===== src/rtl/mac_host_seq.sv =====
// mac_host_seq: host-side command sequencer for the serial MAC core.
//
// It accepts CLEAR / MAC / READ / NOP operations over a valid/ready handshake.
// For each one it plays out the core's cmd / gated-clock / serial-bit sequence.
// READ returns the 2*WIDTH-bit accumulator in parallel.
//
// Ports
//   clk, reset            system clock; synchronous active-high reset
//   op_valid / op_ready   operation handshake (ready is high only while idle)
//   op_code               0=CLEAR 1=MAC 2=READ 3=NOP
//   op_a, op_b            operands, captured on accept
//   rd_valid, rd_data     one-cycle pulse and value of the last READ
//   mac_cmd, mac_clk      core command and gated core clock
//   mac_io_out/oe/in      shared data wire (tri-state is built one level up)
//
// Every output is registered. mac_cmd only changes while mac_clk is low, so
// the core never sees a command change around a rising edge.
module mac_host_seq #(
  parameter int WIDTH = 16,
  parameter int HALF  = 1
) (
  input  logic                 clk,
  input  logic                 reset,
  input  logic                 op_valid,
  output logic                 op_ready,
  input  logic [1:0]           op_code,
  input  logic [WIDTH-1:0]     op_a,
  input  logic [WIDTH-1:0]     op_b,
  output logic                 rd_valid,
  output logic [2*WIDTH-1:0]   rd_data,
  output logic [1:0]           mac_cmd,
  output logic                 mac_clk,
  output logic                 mac_io_out,
  output logic                 mac_io_oe,
  input  logic                 mac_io_in
);

  localparam int AW = 2 * WIDTH;
  localparam int HW = (HALF > 1) ? $clog2(HALF) : 1;
  localparam int BW = $clog2(AW);
  localparam logic [HW-1:0] HALF_LAST = HW'(HALF - 1);
  localparam logic [BW-1:0] BIT_LAST  = BW'(AW - 1);

  localparam logic [1:0] CMD_CLEAR = 2'b00;
  localparam logic [1:0] CMD_SHIFT = 2'b01;
  localparam logic [1:0] CMD_LOAD  = 2'b10;
  localparam logic [1:0] CMD_READ  = 2'b11;

  typedef enum logic [2:0] {S_IDLE, S_SETUP, S_SLOT_LO, S_SLOT_HI, S_TAIL} state_t;
  typedef enum logic [1:0] {OP_CLEAR = 2'd0, OP_MAC = 2'd1, OP_READ = 2'd2, OP_NOP = 2'd3} op_t;

  state_t          state_q, state_d;
  op_t             op_q, op_d;
  logic            load_q, load_d;     // MAC is in its load phase (after the shift slots)
  logic [HW-1:0]   half_q, half_d;     // cycle count inside the current half slot
  logic [BW-1:0]   bit_q, bit_d;       // slot index inside the current phase
  logic [AW-1:0]   shreg_q, shreg_d;   // outgoing operand bits, LSB goes next
  logic [AW-1:0]   shadow_q, shadow_d; // incoming accumulator bits, MSB first
  logic [AW-1:0]   rd_data_q, rd_data_d;
  logic            rd_valid_q, rd_valid_d;
  logic            op_ready_q, op_ready_d;
  logic [1:0]      mac_cmd_q, mac_cmd_d;
  logic            mac_clk_q, mac_clk_d;
  logic            io_out_q, io_out_d;
  logic            io_oe_q, io_oe_d;

  logic            shift_phase;
  logic            last_slot;

  always_comb begin
    // NOTE: every *_d starts from its held value so no path through this block infers a latch.
    state_d    = state_q;
    op_d       = op_q;
    load_d     = load_q;
    half_d     = half_q;
    bit_d      = bit_q;
    shreg_d    = shreg_q;
    shadow_d   = shadow_q;
    rd_data_d  = rd_data_q;
    rd_valid_d = 1'b0;
    mac_cmd_d  = mac_cmd_q;
    io_out_d   = io_out_q;
    io_oe_d    = io_oe_q;

    shift_phase = (op_q == OP_MAC) && !load_q;
    // Shift and read phases run AW slots; clear and load run a single slot.
    last_slot   = (shift_phase || (op_q == OP_READ)) ? (bit_q == BIT_LAST) : 1'b1;

    unique case (state_q)
      S_IDLE: begin
        if (op_valid) begin
          op_d    = op_t'(op_code);
          load_d  = 1'b0;
          bit_d   = '0;
          half_d  = '0;
          shreg_d = {op_a, op_b};
          state_d = S_SETUP;
          unique case (op_t'(op_code))
            OP_CLEAR: mac_cmd_d = CMD_CLEAR;
            OP_READ: begin
              mac_cmd_d = CMD_READ;
              io_oe_d   = 1'b0;
            end
            default:  mac_cmd_d = CMD_SHIFT;  // MAC, and NOP keeps the idle command
          endcase
        end
      end

      S_SETUP: begin
        if (op_q == OP_NOP) begin
          state_d = S_TAIL;
        end else begin
          state_d  = S_SLOT_LO;
          half_d   = '0;
          io_out_d = shift_phase & shreg_q[0];
          if (shift_phase) shreg_d = shreg_q >> 1;
        end
      end

      S_SLOT_LO: begin
        if (half_q == HALF_LAST) begin
          state_d = S_SLOT_HI;
          half_d  = '0;
          // Last low cycle: the core's bit is stable and the rising edge is next.
          if (op_q == OP_READ) shadow_d = {shadow_q[AW-2:0], mac_io_in};
        end else begin
          half_d = half_q + HW'(1);
        end
      end

      S_SLOT_HI: begin
        if (half_q == HALF_LAST) begin
          half_d = '0;
          if (!last_slot) begin
            bit_d    = bit_q + BW'(1);
            state_d  = S_SLOT_LO;
            io_out_d = shift_phase & shreg_q[0];
            if (shift_phase) shreg_d = shreg_q >> 1;
          end else if (shift_phase) begin
            state_d   = S_SETUP;
            load_d    = 1'b1;
            bit_d     = '0;
            mac_cmd_d = CMD_LOAD;
          end else begin
            state_d = S_TAIL;
          end
        end else begin
          half_d = half_q + HW'(1);
        end
      end

      S_TAIL: begin
        state_d   = S_IDLE;
        mac_cmd_d = CMD_SHIFT;
        io_oe_d   = 1'b1;
        io_out_d  = 1'b0;
        if (op_q == OP_READ) begin
          rd_data_d  = shadow_q;
          rd_valid_d = 1'b1;
        end
      end

      default: state_d = S_IDLE;
    endcase

    mac_clk_d  = (state_d == S_SLOT_HI);
    op_ready_d = (state_d == S_IDLE);
  end

  always_ff @(posedge clk) begin
    if (reset) begin
      state_q    <= S_IDLE;
      op_q       <= OP_NOP;
      load_q     <= 1'b0;
      half_q     <= '0;
      bit_q      <= '0;
      rd_data_q  <= '0;
      rd_valid_q <= 1'b0;
      op_ready_q <= 1'b1;
      mac_cmd_q  <= CMD_SHIFT;
      mac_clk_q  <= 1'b0;
      io_out_q   <= 1'b0;
      io_oe_q    <= 1'b1;
    end else begin
      state_q    <= state_d;
      op_q       <= op_d;
      load_q     <= load_d;
      half_q     <= half_d;
      bit_q      <= bit_d;
      rd_data_q  <= rd_data_d;
      rd_valid_q <= rd_valid_d;
      op_ready_q <= op_ready_d;
      mac_cmd_q  <= mac_cmd_d;
      mac_clk_q  <= mac_clk_d;
      io_out_q   <= io_out_d;
      io_oe_q    <= io_oe_d;
    end
  end

  // NOTE: the shift registers have no reset; each op fully reloads or refills them before use.
  always_ff @(posedge clk) begin
    shreg_q  <= shreg_d;
    shadow_q <= shadow_d;
  end

  assign op_ready   = op_ready_q;
  assign rd_valid   = rd_valid_q;
  assign rd_data    = rd_data_q;
  assign mac_cmd    = mac_cmd_q;
  assign mac_clk    = mac_clk_q;
  assign mac_io_out = io_out_q;
  assign mac_io_oe  = io_oe_q;

endmodule


===== config.mk =====
export PLATFORM = ihp-sg13g2
export DESIGN_NAME = mac_host_seq
export DESIGN_NICKNAME = d
export VERILOG_FILES = /design/src/rtl/mac_host_seq.sv
export SDC_FILE = /design/constraint.sdc
export NUM_CORES = 1
export LEC_CHECK = 0
export ABC_AREA = 1
export BUFFER_PORTS_ARGS = -buffer_cell sg13g2_buf_2
export CAP_MARGIN = 5
export CELL_PAD_IN_SITES_DETAIL_PLACEMENT = 1
export CELL_PAD_IN_SITES_GLOBAL_PLACEMENT = 1
export CORE_MARGIN = 17
export CORE_UTILIZATION = 45
export CTS_CLUSTER_DIAMETER = 50
export DETAILED_ROUTE_END_ITERATION = 8
export PLACE_DENSITY_LB_ADDON = 0.1
export SYNTH_ARGS = -nofsm -noshare
export SYNTH_HDL_FRONTEND = slang
export SYNTH_SLANG_ARGS = --single-unit
export TNS_END_PERCENT = 20

===== constraint.sdc =====
create_clock -name clk -period 3.9 [get_ports clk]
set_clock_uncertainty 0.2 [all_clocks]
set_input_delay 0.585 -clock clk [delete_from_list [all_inputs] [get_ports clk]]
set_output_delay 0.585 -clock clk [all_outputs]
set_load 0.005 [all_outputs]

==> results of run 1 <==
## synthesized netlist by cell type, drive strengths merged, types with 4 or more instances
master | number | share of area [%]
a21oi | 75 | 7.2
buf | 29 | 4.3
dfrbpq | 114 | 59
inv | 79 | 4.6
mux2 | 32 | 6.1
nand2 | 65 | 6.3
nand3 | 8 | 0.76
nor2 | 46 | 3.7
nor2b | 4 | 0.38
nor3 | 4 | 0.46
o21ai | 69 | 6.6
## power groups by stage
stage / Combinational, mW / Sequential [mW] / Clock, mW
after floorplan: 0.233 / 1.80 / 0
after global placement: 0.262 / 1.81 / 0
after detailed placement: 0.278 / 1.81 / 0
after CTS: 0.284 / 1.80 / 1.72
after global routing: 0.328 / 1.81 / 1.78
final: 0.281 / 1.80 / 1.70
## registers in the layout, indices dropped and copies added (netlist names)
signal      cells
rd_data        32
mac_io_out      1
shadow_q       32
rd_valid        1
mac_io_oe       1
mac_cmd         2
shreg_q        32
op_q            2
load_q          1
bit_q           5
state_q         3
op_ready        1
mac_clk         1
## per-layer routing
layer | routed length, um | track usage (%) | vias to the layer above | share of wire (%)
Metal1 | - | - | 2221 | -
Metal2 | 10450 | 20.29 | 1804 | 59
Metal3 | 7015 | 11.30 | 18 | 40
Metal4 | 109 | 0 | 0 | 0.62
Metal5 | 0 | 0 | - | 0
## final cells by class
class / instances / area share, %
clock buffer: 49 / 12.06
clock inverter: 14 / 0.6108
inverter: 79 / 3.490
multi-input combinational: 310 / 24.59
sequential: 114 / 44.76
tie: 114 / 6.632
timing repair buffer: 116 / 7.853
## logic make-up (layout without fill, tap and decap cells)
kind of cell,Yosys count,in the layout,share of synthesized area (%)
buffers and inverters,108,258,8.860
and+or+nand+nor,132,132,12.13
AOI/OAI and AO/OA,144,144,13.75
DFF,114,114,58.77
xor gates and xnor gates,2,2,0.3055
other,1,114,0.07638
muxes,32,32,6.110
## path summary, 6_finish.rpt
path,start,to,slack (ns),cells after the start
worst max-delay path,op_q[0]$_SDFFE_PP1P_,shreg_q[27]$_DFFE_PP_,1.88,13
worst min-delay path,rd_data[20]$_SDFFE_PP0P_,rd_data[20]$_SDFFE_PP0P_,0.08,2
worst max register to register,op_q[0]$_SDFFE_PP1P_,shreg_q[27]$_DFFE_PP_,1.88,13
worst min register to register,rd_data[20]$_SDFFE_PP0P_,rd_data[20]$_SDFFE_PP0P_,0.08,2
## metrics by stage
step / cells / hold WS [ns]
floorplan: 646 / 0.07285
global placement: 733 / 0.07458
detailed placement: 733 / 0.07919
CTS: 796 / 0.08762
global route: 796 / 0.1016
finish: 796 / 0.08342
## worst max-delay path, cell delays in order (launching register included)
cell and delay, ns:
sg13g2_dfrbpq_1 0.21, sg13g2_inv_2 0.05, sg13g2_nor3_2 0.16, sg13g2_inv_2 0.07, sg13g2_nand2b_2 0.05, sg13g2_nand2_2 0.10, sg13g2_nand2_2 0.05, sg13g2_nand2_2 0.07
sg13g2_nor2_2 0.16, sg13g2_buf_1 0.22, sg13g2_buf_1 0.20, sg13g2_buf_1 0.23, sg13g2_nand2_2 0.07, sg13g2_o21ai_1 0.05
## cells in the final DEF, fill, tap and decap left out
cell type / instances
sg13g2_xnor2_1: 1
sg13g2_nor3_1: 3
sg13g2_nand2b_1: 1
sg13g2_a21oi_1: 75
sg13g2_xor2_1: 1
sg13g2_tiehi: 114
sg13g2_buf_16: 16
sg13g2_inv_2: 3
sg13g2_dfrbpq_1: 114
sg13g2_buf_2: 76
sg13g2_o21ai_1: 69
sg13g2_nand2b_2: 1
sg13g2_nor2_1: 41
sg13g2_nand3_1: 8
sg13g2_buf_8: 33
sg13g2_mux2_1: 32
sg13g2_inv_1: 90
sg13g2_nand2_2: 34
sg13g2_nor4_1: 1
sg13g2_nor3_2: 1
sg13g2_buf_1: 40
sg13g2_nor2_2: 5
sg13g2_nor2b_1: 4
sg13g2_nand2_1: 31
sg13g2_and2_1: 2
==> flow_results.org, run 1 <==
** Timing
- The number of max-fanout violations in the final report is 1.
- Post-layout worst setup margin :: 1.877 ns
- Clock period minus final worst setup slack :: 2.023 ns
- Total count of max-transition violations in the final report :: 0
- After layout, the worst path uses 51.88% of the clock period.
- Setup repair after global routing left no endpoint under its margin.
- Final number of hold-violating endpoints :: 0
- In the final timing run, aggregate negative setup slack is 0 ns.
- Maximum frequency from static timing analysis :: 0.4943 GHz
- For the pin with the worst max-slew slack, the measured transition is 0.2529 ns.
- Final setup violation count :: 0
- Headroom to the max-slew limit came out at 89.91%.

** Drt
- Average wire per cell in the routed design :: approximately 22 um
- Avg Vias per Cell :: 5.079
- The pre-antenna-repair detailed-routing pass consisted of 4 iterations.
- Total routed wirelength :: 17.58 mm
- Iteration-0 DRC count of the detailed router :: ~190
- Remaining antenna violation count :: 0
- The routed layout has roughly 4,000 vias.
- After detailed routing, the number of remaining DRC violations is 0.

** Power
- In this run the power spent charging and discharging nets is a little under 0.7 mW.
- Sequential cell fraction of total power :: a little under half
- Internal power comes to just over 3 mW.
- Summed over all cells, the static leakage comes to 488.1 nW.
- Share of total power consumed by net switching :: 18.12%
- The completed layout was analyzed and its total power is about 3.8 mW.
- IR analysis of the VDD net gives a maximum drop of ~3200 uV.
- Clock group share of total power :: between 40% and 50%
- In this run the power density over the cells is 302.8 mW/mm^2.
- The share of total power dissipated in combinational logic is under 10%.

** Floorplanning
- In this run the count of I/O pins placed on the die edge is 77.
- Std-Cell Rows :: 37
- After floorplanning, the core was sized to cover 0.02027 mm^2.
- Initial cell density of the core :: a little under half
- Die width :: approximately 180 um
- TAP cells :: 0
- In this run the vertical extent of the chip is approximately 180 um.
- The die covers between 0.03 and 0.04 mm^2.

** Job
- Across the run, the number of max-cap violations was 0.

** Logic synthesis
- Post-synthesis cell count :: roughly 530
- Among all flip-flop cells after synthesis, the most frequent one is sg13g2_dfrbpq_1.
- Sequential share of the synthesized area :: roughly three fifths
- Netlist area before placement :: ~0.0095 mm^2
- Warnings from Yosys :: 1
- Counting distinct cell types in the post-synthesis netlist gives 25.
- Each instance of the synthesized netlist takes up on average around 18 um^2.
- Synthesis inferred around 110 register bits.

** CTS
- CTS clock-pin slew for the worst setup and hold paths :: about 0.020 ns
- The clock net in this run drives a total of 114 sinks.
- The clock reaches the later pin of the worst-skew pair after roughly 0.37 ns.
- The clock passes through at most 3 buffers.
- TritonCTS built the clock tree.
- Buffers inserted during post-CTS setup optimization :: 0
- After clock tree synthesis, the repair step resized 0 gates.
- CTS Root Buffer Type :: sg13g2_buf_8
- In this run, post-CTS hold repair placed 0 buffers.
- H-tree lvl count :: 5
- Number of buffers added by the clock tree synthesis step :: between 40 and 50

** Finish
- After routing the design area is 0.01248 mm^2.
- The net count of the finished layout is between 800 and 900.
- From synthesis to final layout, the design area changed by 31.30%.
- The multi-input combinational cells in the finished layout cover a total of 0.003068 mm^2.
- Number of filler instances in the final layout :: approximately 1,300
- Final antenna diode count :: 0
- Cells fill roughly 62% of the core in the end.
- The post-route netlist has 21.23% of its cells at a drive strength greater than 1.
- Across the whole layout, storage elements account for between 0.005 and 0.006 mm^2.

** Global routing
- Pin count of the biggest net entering global routing :: 17
- The via count of the first global-routing pass is about 4,500.
- The initial antenna violation count came to 0.
- Overall routing resource usage :: about 7.7%
- Global route overflow :: 0
- The first global-routing pass estimated approximately 28 mm of wire.

** Place
- Buffers placed on the I/O ports in this run total 76.
- At the end of routability-driven placement, the weighted congestion stood at between 0.4 and 0.5.
- Dpl hpwl :: approximately 13 mm
- Once placement finished, the instance area stood at ~0.011 mm^2.
- OpenSTA, run right after detailed placement, puts the worst setup slack at roughly 1.6 ns.

** Setup path
- WS Path Type :: register to register
- At the worst endpoint, the arrival time is ~2.1 ns.
- Type of origin of the critical path :: register
- Worst-path fanout max :: 8
- The worst setup path is captured at a register.
- At the worst endpoint, the required time is a little under 4 ns.

** Hold path
- HP Class :: register to register

** Status
- Failing checks :: max-fanout violations
- Result of the run :: finished with violations
(Power assumes the default switching activity.)
==> run 2, diff against run 1 <==
--- a/config.mk
+++ b/config.mk
@@ -11,7 +11,7 @@
 export CELL_PAD_IN_SITES_DETAIL_PLACEMENT = 1
 export CELL_PAD_IN_SITES_GLOBAL_PLACEMENT = 1
 export CORE_MARGIN = 17
-export CORE_UTILIZATION = 45
+export CORE_UTILIZATION = 42
 export CTS_CLUSTER_DIAMETER = 50
 export DETAILED_ROUTE_END_ITERATION = 8
 export PLACE_DENSITY_LB_ADDON = 0.1
==> constraint.sdc (replaced) <==
create_clock -name clk -period 1.8 [get_ports clk]
set_clock_uncertainty 0.2 [all_clocks]
set_input_delay 0.27 -clock clk [delete_from_list [all_inputs] [get_ports clk]]
set_output_delay 0.27 -clock clk [all_outputs]
set_load 0.005 [all_outputs]
==> run 2 against run 1 <==
Net effect:
- the run still ends with max-fanout violations unresolved
- fmax grew 22%
- first-iteration DRC count down 21%
- global-route usage down 0.46 points
- cell area rose by 5.1%
- clock power is 120% higher
- worst hold slack worse by 0.066 ns
- utilization decreased by 2.2 points
- via count up 1.7%
- wire length fell by 1.4%
- sequential cell count stayed put
- critical endpoint is now shreg_q[28]$_DFFE_PP_
==> flow_results.org, run 2 (synthesis results as in run 1) <==
** Drt
- Average wire per cell in the routed design :: 20.66 um (was 22.08 um)
- Via count :: 4,112 (was 4,043)
- The total iterations of the first detailed-routing run was 4 (unchanged).
- Number of DRC violations after detailed routing :: 0 (unchanged)
- Avg Vias per Cell :: 4.901 (was 5.079)
- Iteration-0 DRC count of the detailed router :: 147 (was 185)
- The remaining antenna violation count after routing came to 0 (unchanged).
- The total wire length after detailed routing came to 17.33 mm (was 17.58 mm).

** Setup path
- Type of origin of the critical path :: register (unchanged)
- The worst flop-to-flop path startpoint is state_q[1]$_SDFF_PP0_ (was op_q[0]$_SDFFE_PP1P_).
- End of the worst register-to-register path :: shreg_q[28]$_DFFE_PP_ (was shreg_q[27]$_DFFE_PP_)
- The kind of critical path is register to register (unchanged).
- FF-to-FF setup slack :: 0.14 ns (was 1.88 ns)
- The critical path arrival came to 1.68 ns (was 2.05 ns).
- The largest fanout on the critical path came to 8 (unchanged).
- The number of cells on the worst reg-to-reg path was 10 (was 13).
- The data required time at the worst endpoint came to 1.82 ns (was 3.92 ns).
- The critical path endpoint category is a register (unchanged).

** Timing
- Total count of max-transition violations in the final report :: 0 (unchanged)
- Final number of hold-violating endpoints :: 0 (unchanged)
- The timing-limited maximum frequency is 0.6031 GHz (was 0.4943 GHz).
- Pins over their fanout limit :: 1 (unchanged)
- The post-route minimum period is 1.658 ns (was 2.023 ns).
- The least setup slack across all paths after layout was 0.1420 ns (was 1.877 ns).
- Setup TNS :: 0 ns (unchanged)
- Pin slew with the least headroom to its limit :: 0.2655 ns (was 0.2529 ns)
- The worst slew slack as a fraction of its limit is 89.41% (was 89.91%).
- Unrepaired setup endpoints after global routing :: no (unchanged)
- Final setup violation count :: 0 (unchanged)
- Period Utilization, post-route :: 92.11% (was 51.88%)

** Global routing
- Global routing Metal4 resource utilization :: 0% (unchanged)
- Metal2 track utilization from global routing :: 18.66% (was 20.29%)
- The initial antenna violation count is 0 (unchanged).
- The largest net degree at the start of global routing was 17 (unchanged).
- Wire length of the first global-routing pass :: 28.47 mm (was 28.22 mm)
- Overall routing resource usage :: 7.192% (was 7.652%)
- The most crowded layer after global routing was Metal2 (unchanged).
- The total congestion overflow came to 0 (unchanged).
- The Metal3 layer usage reported by global route came to 10.96% (was 11.30%).
- Via count of the first global-routing pass :: 4,630 (was 4,493)

** CTS
- Clock Tree Buf Depth :: 3 (unchanged)
- The number of sinks driven by the clock tree was 114 (unchanged).
- The number of CTS-inserted buffers was 49 (unchanged).
- The source-to-sink clock delay at the later pin of the worst-skew pair is 0.37 ns (about the same).
- CTS tree :: done (unchanged)
- Buffers inserted during post-CTS setup optimization :: 0 (unchanged)
- CTS clock-pin slew for the worst setup and hold paths :: 0.02 ns (about the same)
- The root buffer selected by CTS is sg13g2_buf_8 (unchanged).
- The H-tree level count was 5 (unchanged).

** Finish
- Layout Cells excl Fill :: 839 (was 796)
- Final core utilization :: 59.38% (was 61.54%)
- The count of inserted antenna diode cells came to 0 (unchanged).
- Net count reported at finish :: 865 (was 822)
- The synthesis-to-finish area growth was 37.96% (was 31.30%).
- The share of layout cells above drive strength 1 came to 20.98% (was 21.23%).
- Top library cells by usage in the layout, fill and taps aside :: 114 x sg13g2_dfrbpq_1, 114 x sg13g2_tiehi, 90 x sg13g2_inv_1 (unchanged)

** Hold path
- The worst min-delay path startpoint is op_a[13] (was rd_data[20]$_SDFFE_PP0P_).
- The endpoint with the worst hold slack was shreg_q[29]$_DFFE_PP_ (was rd_data[20]$_SDFFE_PP0P_).
- The number of stages on the worst hold path was 5 (was 2).
- HP Class :: primary input to register (was register to register)

** Status
- Result of the run: finished with violations (unchanged).
- Failing checks: max-fanout violations (unchanged).

** Place
- The number of placed instances with taps included is 742 (was 733).
- The final weighted congestion in routability-driven placement is 0.5050 (was 0.4951).
- The post-placement worst setup slack came to 0.1299 ns (was 1.621 ns).
- The detailed placer's ending HPWL came to 12.58 mm (was 12.84 mm).
- The quantity of I/O buffers inserted on ports came to 76 (unchanged).

** Floorplanning
- Core outline area :: 0.02208 mm^2 (was 0.02027 mm^2)
- The total I/O pin count was 77 (unchanged).
- The site row count came to 39 (was 37).
- The die footprint is 0.03401 mm^2 (was 0.03215 mm^2).
- The starting density of the core is 43.04% (was 46.87%).
- Die width :: 184.4 um (was 179.3 um)
- TAP cells :: 0 (unchanged)
- The vertical die dimension is 184.4 um (was 179.3 um).

** Power
- Share of total power consumed by net switching :: 18.11% (was 18.12%)
- Switching pwr :: 1.493 mW (was 0.6847 mW)
- Sequential cell fraction of total power :: 47.3% (was 47.6%)
- The leakage dissipation is 573.9 nW (was 488.1 nW).
- Proportion of power drawn by combinational gates :: 8.0% (was 7.4%)
- The ratio of total power to cell area came to 628.6 mW/mm^2 (was 302.8 mW/mm^2).
- The worst voltage drop across the vdd grid is 12,410 uV (was 3230 uV).
- Clock group share of total power :: 44.7% (was 45.0%)
- The internal power summed over all cells came to 6.748 mW (was 3.093 mW).

** Job
- The max-cap violation count came to 0 (unchanged).
==> run 2: cell types whose count changed in the layout (fill, tap and decap cells not counted), sizes merged <==
cell,change
dlygate4sd3,+34
buf,+9
==> run 2: how the worst max path moves through the flow <==
stage,end,startpoint,depth (start not counted),slack (ns)
final,shreg_q[28]$_DFFE_PP_,state_q[1]$_SDFF_PP0_,10,0.14
after global routing,shreg_q[26]$_DFFE_PP_,state_q[1]$_SDFF_PP0_,10,0.002
after CTS,shreg_q[28]$_DFFE_PP_,state_q[1]$_SDFF_PP0_,10,0.13
after detailed placement,shreg_q[26]$_DFFE_PP_,op_valid,10,0.13
after global placement,shreg_q[24]$_DFFE_PP_,op_valid,10,0.19
after floorplan,shreg_q[10]$_DFFE_PP_,op_q[0]$_SDFFE_PP1P_,12,0.55
==> run 2: metal layers <==
metal	part of all wire (%)	wire length (um)
Metal5	0	0
Metal4	0.33	58
Metal3	42	7229
Metal2	58	10050
==> run 2: repair_timing <==
item,CTS,global route
hold buffers,34,0
resized for setup,0,0
endpoints found under the hold margin,37,0
==> run 2: power groups by stage <==
stage                     clock, mW  sequential [mW]  combinational, mW
after global routing           3.88             3.92              0.755
after global placement            0             3.92              0.583
after CTS                      3.74             3.90              0.659
final                          3.68             3.90              0.657
after detailed placement          0             3.93              0.606
after floorplan                   0             3.91              0.505
==> run 2: through the flow <==
stage                     hold WS [ns]  power [mW]  instance area [um^2]
final                          0.01754       8.241                 13110
after floorplan                0.07285       4.413                 10320
after CTS                    0.0009005       8.300                 13110
after detailed placement       0.07739       4.536                 10970
after global routing           0.01643       8.550                 13110
after global placement         0.07578       4.505                 10970
==> run 2: worst max-delay path, cell delays in order (launching register included) <==
cell and delay [ns]:
sg13g2_dfrbpq_1 0.22, sg13g2_nor2_2 0.07, sg13g2_and2_1 0.13, sg13g2_nand2_2 0.09
sg13g2_inv_1 0.13, sg13g2_a21oi_1 0.07, sg13g2_nor2_2 0.15, sg13g2_buf_1 0.18
sg13g2_buf_2 0.17, sg13g2_nand2_2 0.06, sg13g2_o21ai_1 0.05
==> run 2: area by class of cell <==
cell class                 instances  area [um^2]
sequential                       114         5585
fill                            1439         8969
timing repair buffer             159         1613
multi-input combinational        310         3068
clock inverter                    14        76.20
clock buffer                      49         1504
tie                              114        827.4
inverter                          79        435.5
==> run 3, diff against run 2 <==
--- a/config.mk
+++ b/config.mk
@@ -15,6 +15,7 @@
 export CTS_CLUSTER_DIAMETER = 50
 export DETAILED_ROUTE_END_ITERATION = 8
 export PLACE_DENSITY_LB_ADDON = 0.1
+export RECOVER_POWER = 50
 export SYNTH_ARGS = -nofsm -noshare
 export SYNTH_HDL_FRONTEND = slang
 export SYNTH_SLANG_ARGS = --single-unit
==> run 3 against run 2 <==
Net effect:
- the flow still finishes with violations (max-fanout violations)
- first-iteration DRC count grew 1.4%
- power barely moved
- count of clock-buffer cells in the layout did not move
- worst setup slack better by 0.0034 ns
- utilization is 0.37 points lower
==> flow_results.org, run 3 (synthesis results as in run 1) <==
** Drt
- The total iterations of the first detailed-routing run is 4 (unchanged).
- The number of DRC violations after detailed-routing iteration 0 is 149 (was 147).
- Average wire per cell in the routed design :: 20.55 um (was 20.66 um)
- Avg Vias per Cell :: 4.897 (was 4.901)
- The length of routed Metal4 wiring was 73 um (was 58 um).
- Number of DRC violations after detailed routing :: 0 (unchanged)
- The remaining antenna violation count after routing is 0 (unchanged).
- The wire length on Metal3 came to 7.230 mm (was 7.229 mm).
- The routed via count was 4,109 (was 4,112).
- Total routed wirelength :: 17.24 mm (was 17.33 mm)
- Routed length on Metal2 :: 9.938 mm (was 10.05 mm)

** Floorplanning
- The site row count is 39 (unchanged).
- TAP cells :: 0 (unchanged)
- Initial cell density of the core :: 43.04% (unchanged)
- The total I/O pin count is 77 (unchanged).
- Height of the die :: 184.4 um (unchanged)
- The area inside the core boundary is 0.02208 mm^2 (unchanged).
- The width of the chip came to 184.4 um (unchanged).
- Die area :: 0.03401 mm^2 (unchanged)

** Setup path
- Element type at the critical path end :: register (unchanged)
- The startpoint type of the worst setup path is a register (unchanged).
- The stage delay of the slowest cell on the critical path came to 0.21 ns (was 0.22 ns).
- The largest fanout on the critical path was 8 (unchanged).
- Worst EP arrival :: 1.68 ns (about the same)
- The cell with the biggest individual delay on the critical path is sg13g2_dfrbpq_1 (unchanged).
- Cell Chain, Critical Path :: nor2_2, and2_1, nand2_2, inv_1, a21oi_1, nor2_2, buf_1, buf_2, nand2_2, o21ai_1 (unchanged)
- Required time reported for the critical path endpoint :: 1.82 ns (about the same)
- The kind of critical path was register to register (unchanged).

** Power
- Cell Int Power :: 6.743 mW (was 6.748 mW)
- Worst supply voltage drop on vdd :: 12,430 uV (was 12,410 uV)
- Share of total power consumed by net switching :: 18.11% (about the same)
- The leakage dissipation was 574.3 nW (was 573.9 nW).
- The combinational power share was 7.9% (was 8.0%).
- Clock group share of total power :: 44.7% (about the same)
- The sequential share of power was 47.4% (was 47.3%).
- The net switching power came to 1.491 mW (was 1.493 mW).
- The ratio of total power to cell area is 632.1 mW/mm^2 (was 628.6 mW/mm^2).

** Finish
- The share of layout cells above drive strength 1 is 15.85% (was 20.98%).
- Net count reported at finish :: 865 (unchanged)
- Top library cells by usage in the layout, fill and taps aside: 114 x sg13g2_dfrbpq_1, 114 x sg13g2_tiehi, 91 x sg13g2_inv_1 (was 114 x sg13g2_dfrbpq_1, 114 x sg13g2_tiehi, 90 x sg13g2_inv_1).
- Layout area overhead :: 37.10% (was 37.96%)
- The post-route standard cell area excluding fillers came to 0.01303 mm^2 (was 0.01311 mm^2).
- The fill cell instance count of the final layout came to 1,451 (was 1,439).
- The count of inserted antenna diode cells came to 0 (unchanged).

** Global routing
- Overall routing resource usage :: 7.192% (unchanged)
- Global route overflow :: 0 (unchanged)
- Initial antenna violation count :: 0 (unchanged)
- The via count of the first global-routing pass was 4,630 (unchanged).
- Pin count of the biggest net entering global routing :: 17 (unchanged)
- Wire length of the first global-routing pass :: 28.47 mm (unchanged)

** Timing
- The number of max-fanout violations in the final report came to 1 (unchanged).
- Post-layout worst setup margin :: 0.1454 ns (was 0.1420 ns)
- Total count of max-transition violations in the final report :: 0 (unchanged)
- The timing-limited maximum frequency was 0.6044 GHz (was 0.6031 GHz).
- The sum of negative setup slack is 0 ns (unchanged).
- Final number of hold-violating endpoints :: 0 (unchanged)
- The share of the cycle needed by the critical path after routing came to 91.92% (was 92.11%).
- Tightest hold margin :: 0.01634 ns (was 0.01754 ns)
- Clock period minus final worst setup slack :: 1.655 ns (was 1.658 ns)
- Worst max-slew margin expressed relative to the limit :: 87.36% (was 89.41%)
- Unrepaired setup endpoints after global routing :: no (unchanged)
- Pin slew with the least headroom to its limit :: 0.3169 ns (was 0.2655 ns)
- Final setup violation count :: 0 (unchanged)

** Place
- The total cell area at the placement stage is 0.01097 mm^2 (unchanged).
- The quantity of I/O buffers inserted on ports was 76 (unchanged).
- Routability-driven placement congestion ratio :: 0.5050 (unchanged)
- Dpl hpwl :: 12.58 mm (unchanged)
- The post-placement worst setup slack came to 0.1299 ns (unchanged).

** Hold path
- The class of the most critical hold timing path is primary input to register (unchanged).

** CTS
- The root buffer selected by CTS is sg13g2_buf_8 (unchanged).
- Clock network latency to the later pin of the worst-skew pair :: 0.37 ns (about the same)
- The H-tree level count is 5 (unchanged).
- The number of CTS-inserted buffers came to 49 (unchanged).
- Clock Tree Buf Depth :: 3 (unchanged)
- The number of sinks driven by the clock tree is 114 (unchanged).
- CTS tree :: done (unchanged)
- CTS clock-pin slew for the worst setup and hold paths :: 0.02 ns (about the same)

** Job
- Maximum Capacitance Violations :: 0 (unchanged)

** Status
- Failing checks: max-fanout violations (unchanged).
- Result of the run :: finished with violations (unchanged)
-- run 3: cell count changes in the layout (fill, tap and decap cells not counted) --
cell,delta
sg13g2_buf_1,+40
sg13g2_buf_2,-40
sg13g2_inv_1,+1
sg13g2_inv_2,-1
sg13g2_nand2_1,+1
sg13g2_nand2_2,-1
sg13g2_nor2_1,+1
sg13g2_nor2_2,-1
-- run 3: path summary, 6_finish.rpt --
check | start | slack [ns] | to | cells past startpoint
max | state_q[1]$_SDFF_PP0_ | 0.15 | shreg_q[28]$_DFFE_PP_ | 10
min reg2reg | rd_data[1]$_SDFFE_PP0P_ | 0.08 | rd_data[1]$_SDFFE_PP0P_ | 2
min | op_a[13] | 0.02 | shreg_q[29]$_DFFE_PP_ | 5
max reg2reg | state_q[1]$_SDFF_PP0_ | 0.15 | shreg_q[28]$_DFFE_PP_ | 10
-- run 3: stage by stage --
step	instances	utilization (%)	total power, mW
3_3_place_gp	742	49.70	4.505
4_1_cts	839	59.38	8.300
2_1_floorplan	646	-	4.413
5_1_grt	839	59.01	8.544
6_report	839	59.01	8.235
3_5_place_dp	742	49.70	4.536
-- run 3: layout make-up --
cell class                 count  area [um^2]  share of cell area [%]
clock buffer                  49         1504                   11.55
clock inverter                14        76.20                  0.5850
inverter                      79        433.6                   3.329
multi-input combinational    310         3061                   23.50
sequential                   114         5585                   42.87
tie                          114        827.4                   6.351
timing repair buffer         159         1540                   11.82
-- run 3: critical path: cells and delay by family (launching register included) --
family | cells | cell delay (ns)
compound gates | 2 | 0.12
buf+inv | 3 | 0.48
flops | 1 | 0.21
simple gates | 5 | 0.50
-- run 3: layer usage --
| metal | vias to the layer above | share of wire, % | global-route usage (%) |
|---|---|---|---|
| Metal3 | 16 | 42 | 10.96 |
| Metal2 | 1795 | 58 | 18.66 |
| Metal4 | 0 | 0.42 | 0 |
| Metal1 | 2298 | - | - |
| Metal5 | - | 0 | 0 |
-- run 3: timing repair --
| item | 4_1_cts | 5_1_grt |
|---|---|---|
| hold endpoints to repair | 37 | 0 |
| setup buffers | 0 | 0 |
| hold buffers | 34 | 0 |
| gates resized for setup | 0 | 0 |
| setup endpoints to repair | 0 | 0 |
-- run 3: power by group through the flow --
stage	clock [mW]	sequential (mW)	combinational, mW
after global placement	0	3.92	0.583
after CTS	3.74	3.90	0.659
after floorplan	0	3.91	0.505
after detailed placement	0	3.93	0.606
after global routing	3.88	3.92	0.749
final	3.68	3.90	0.651
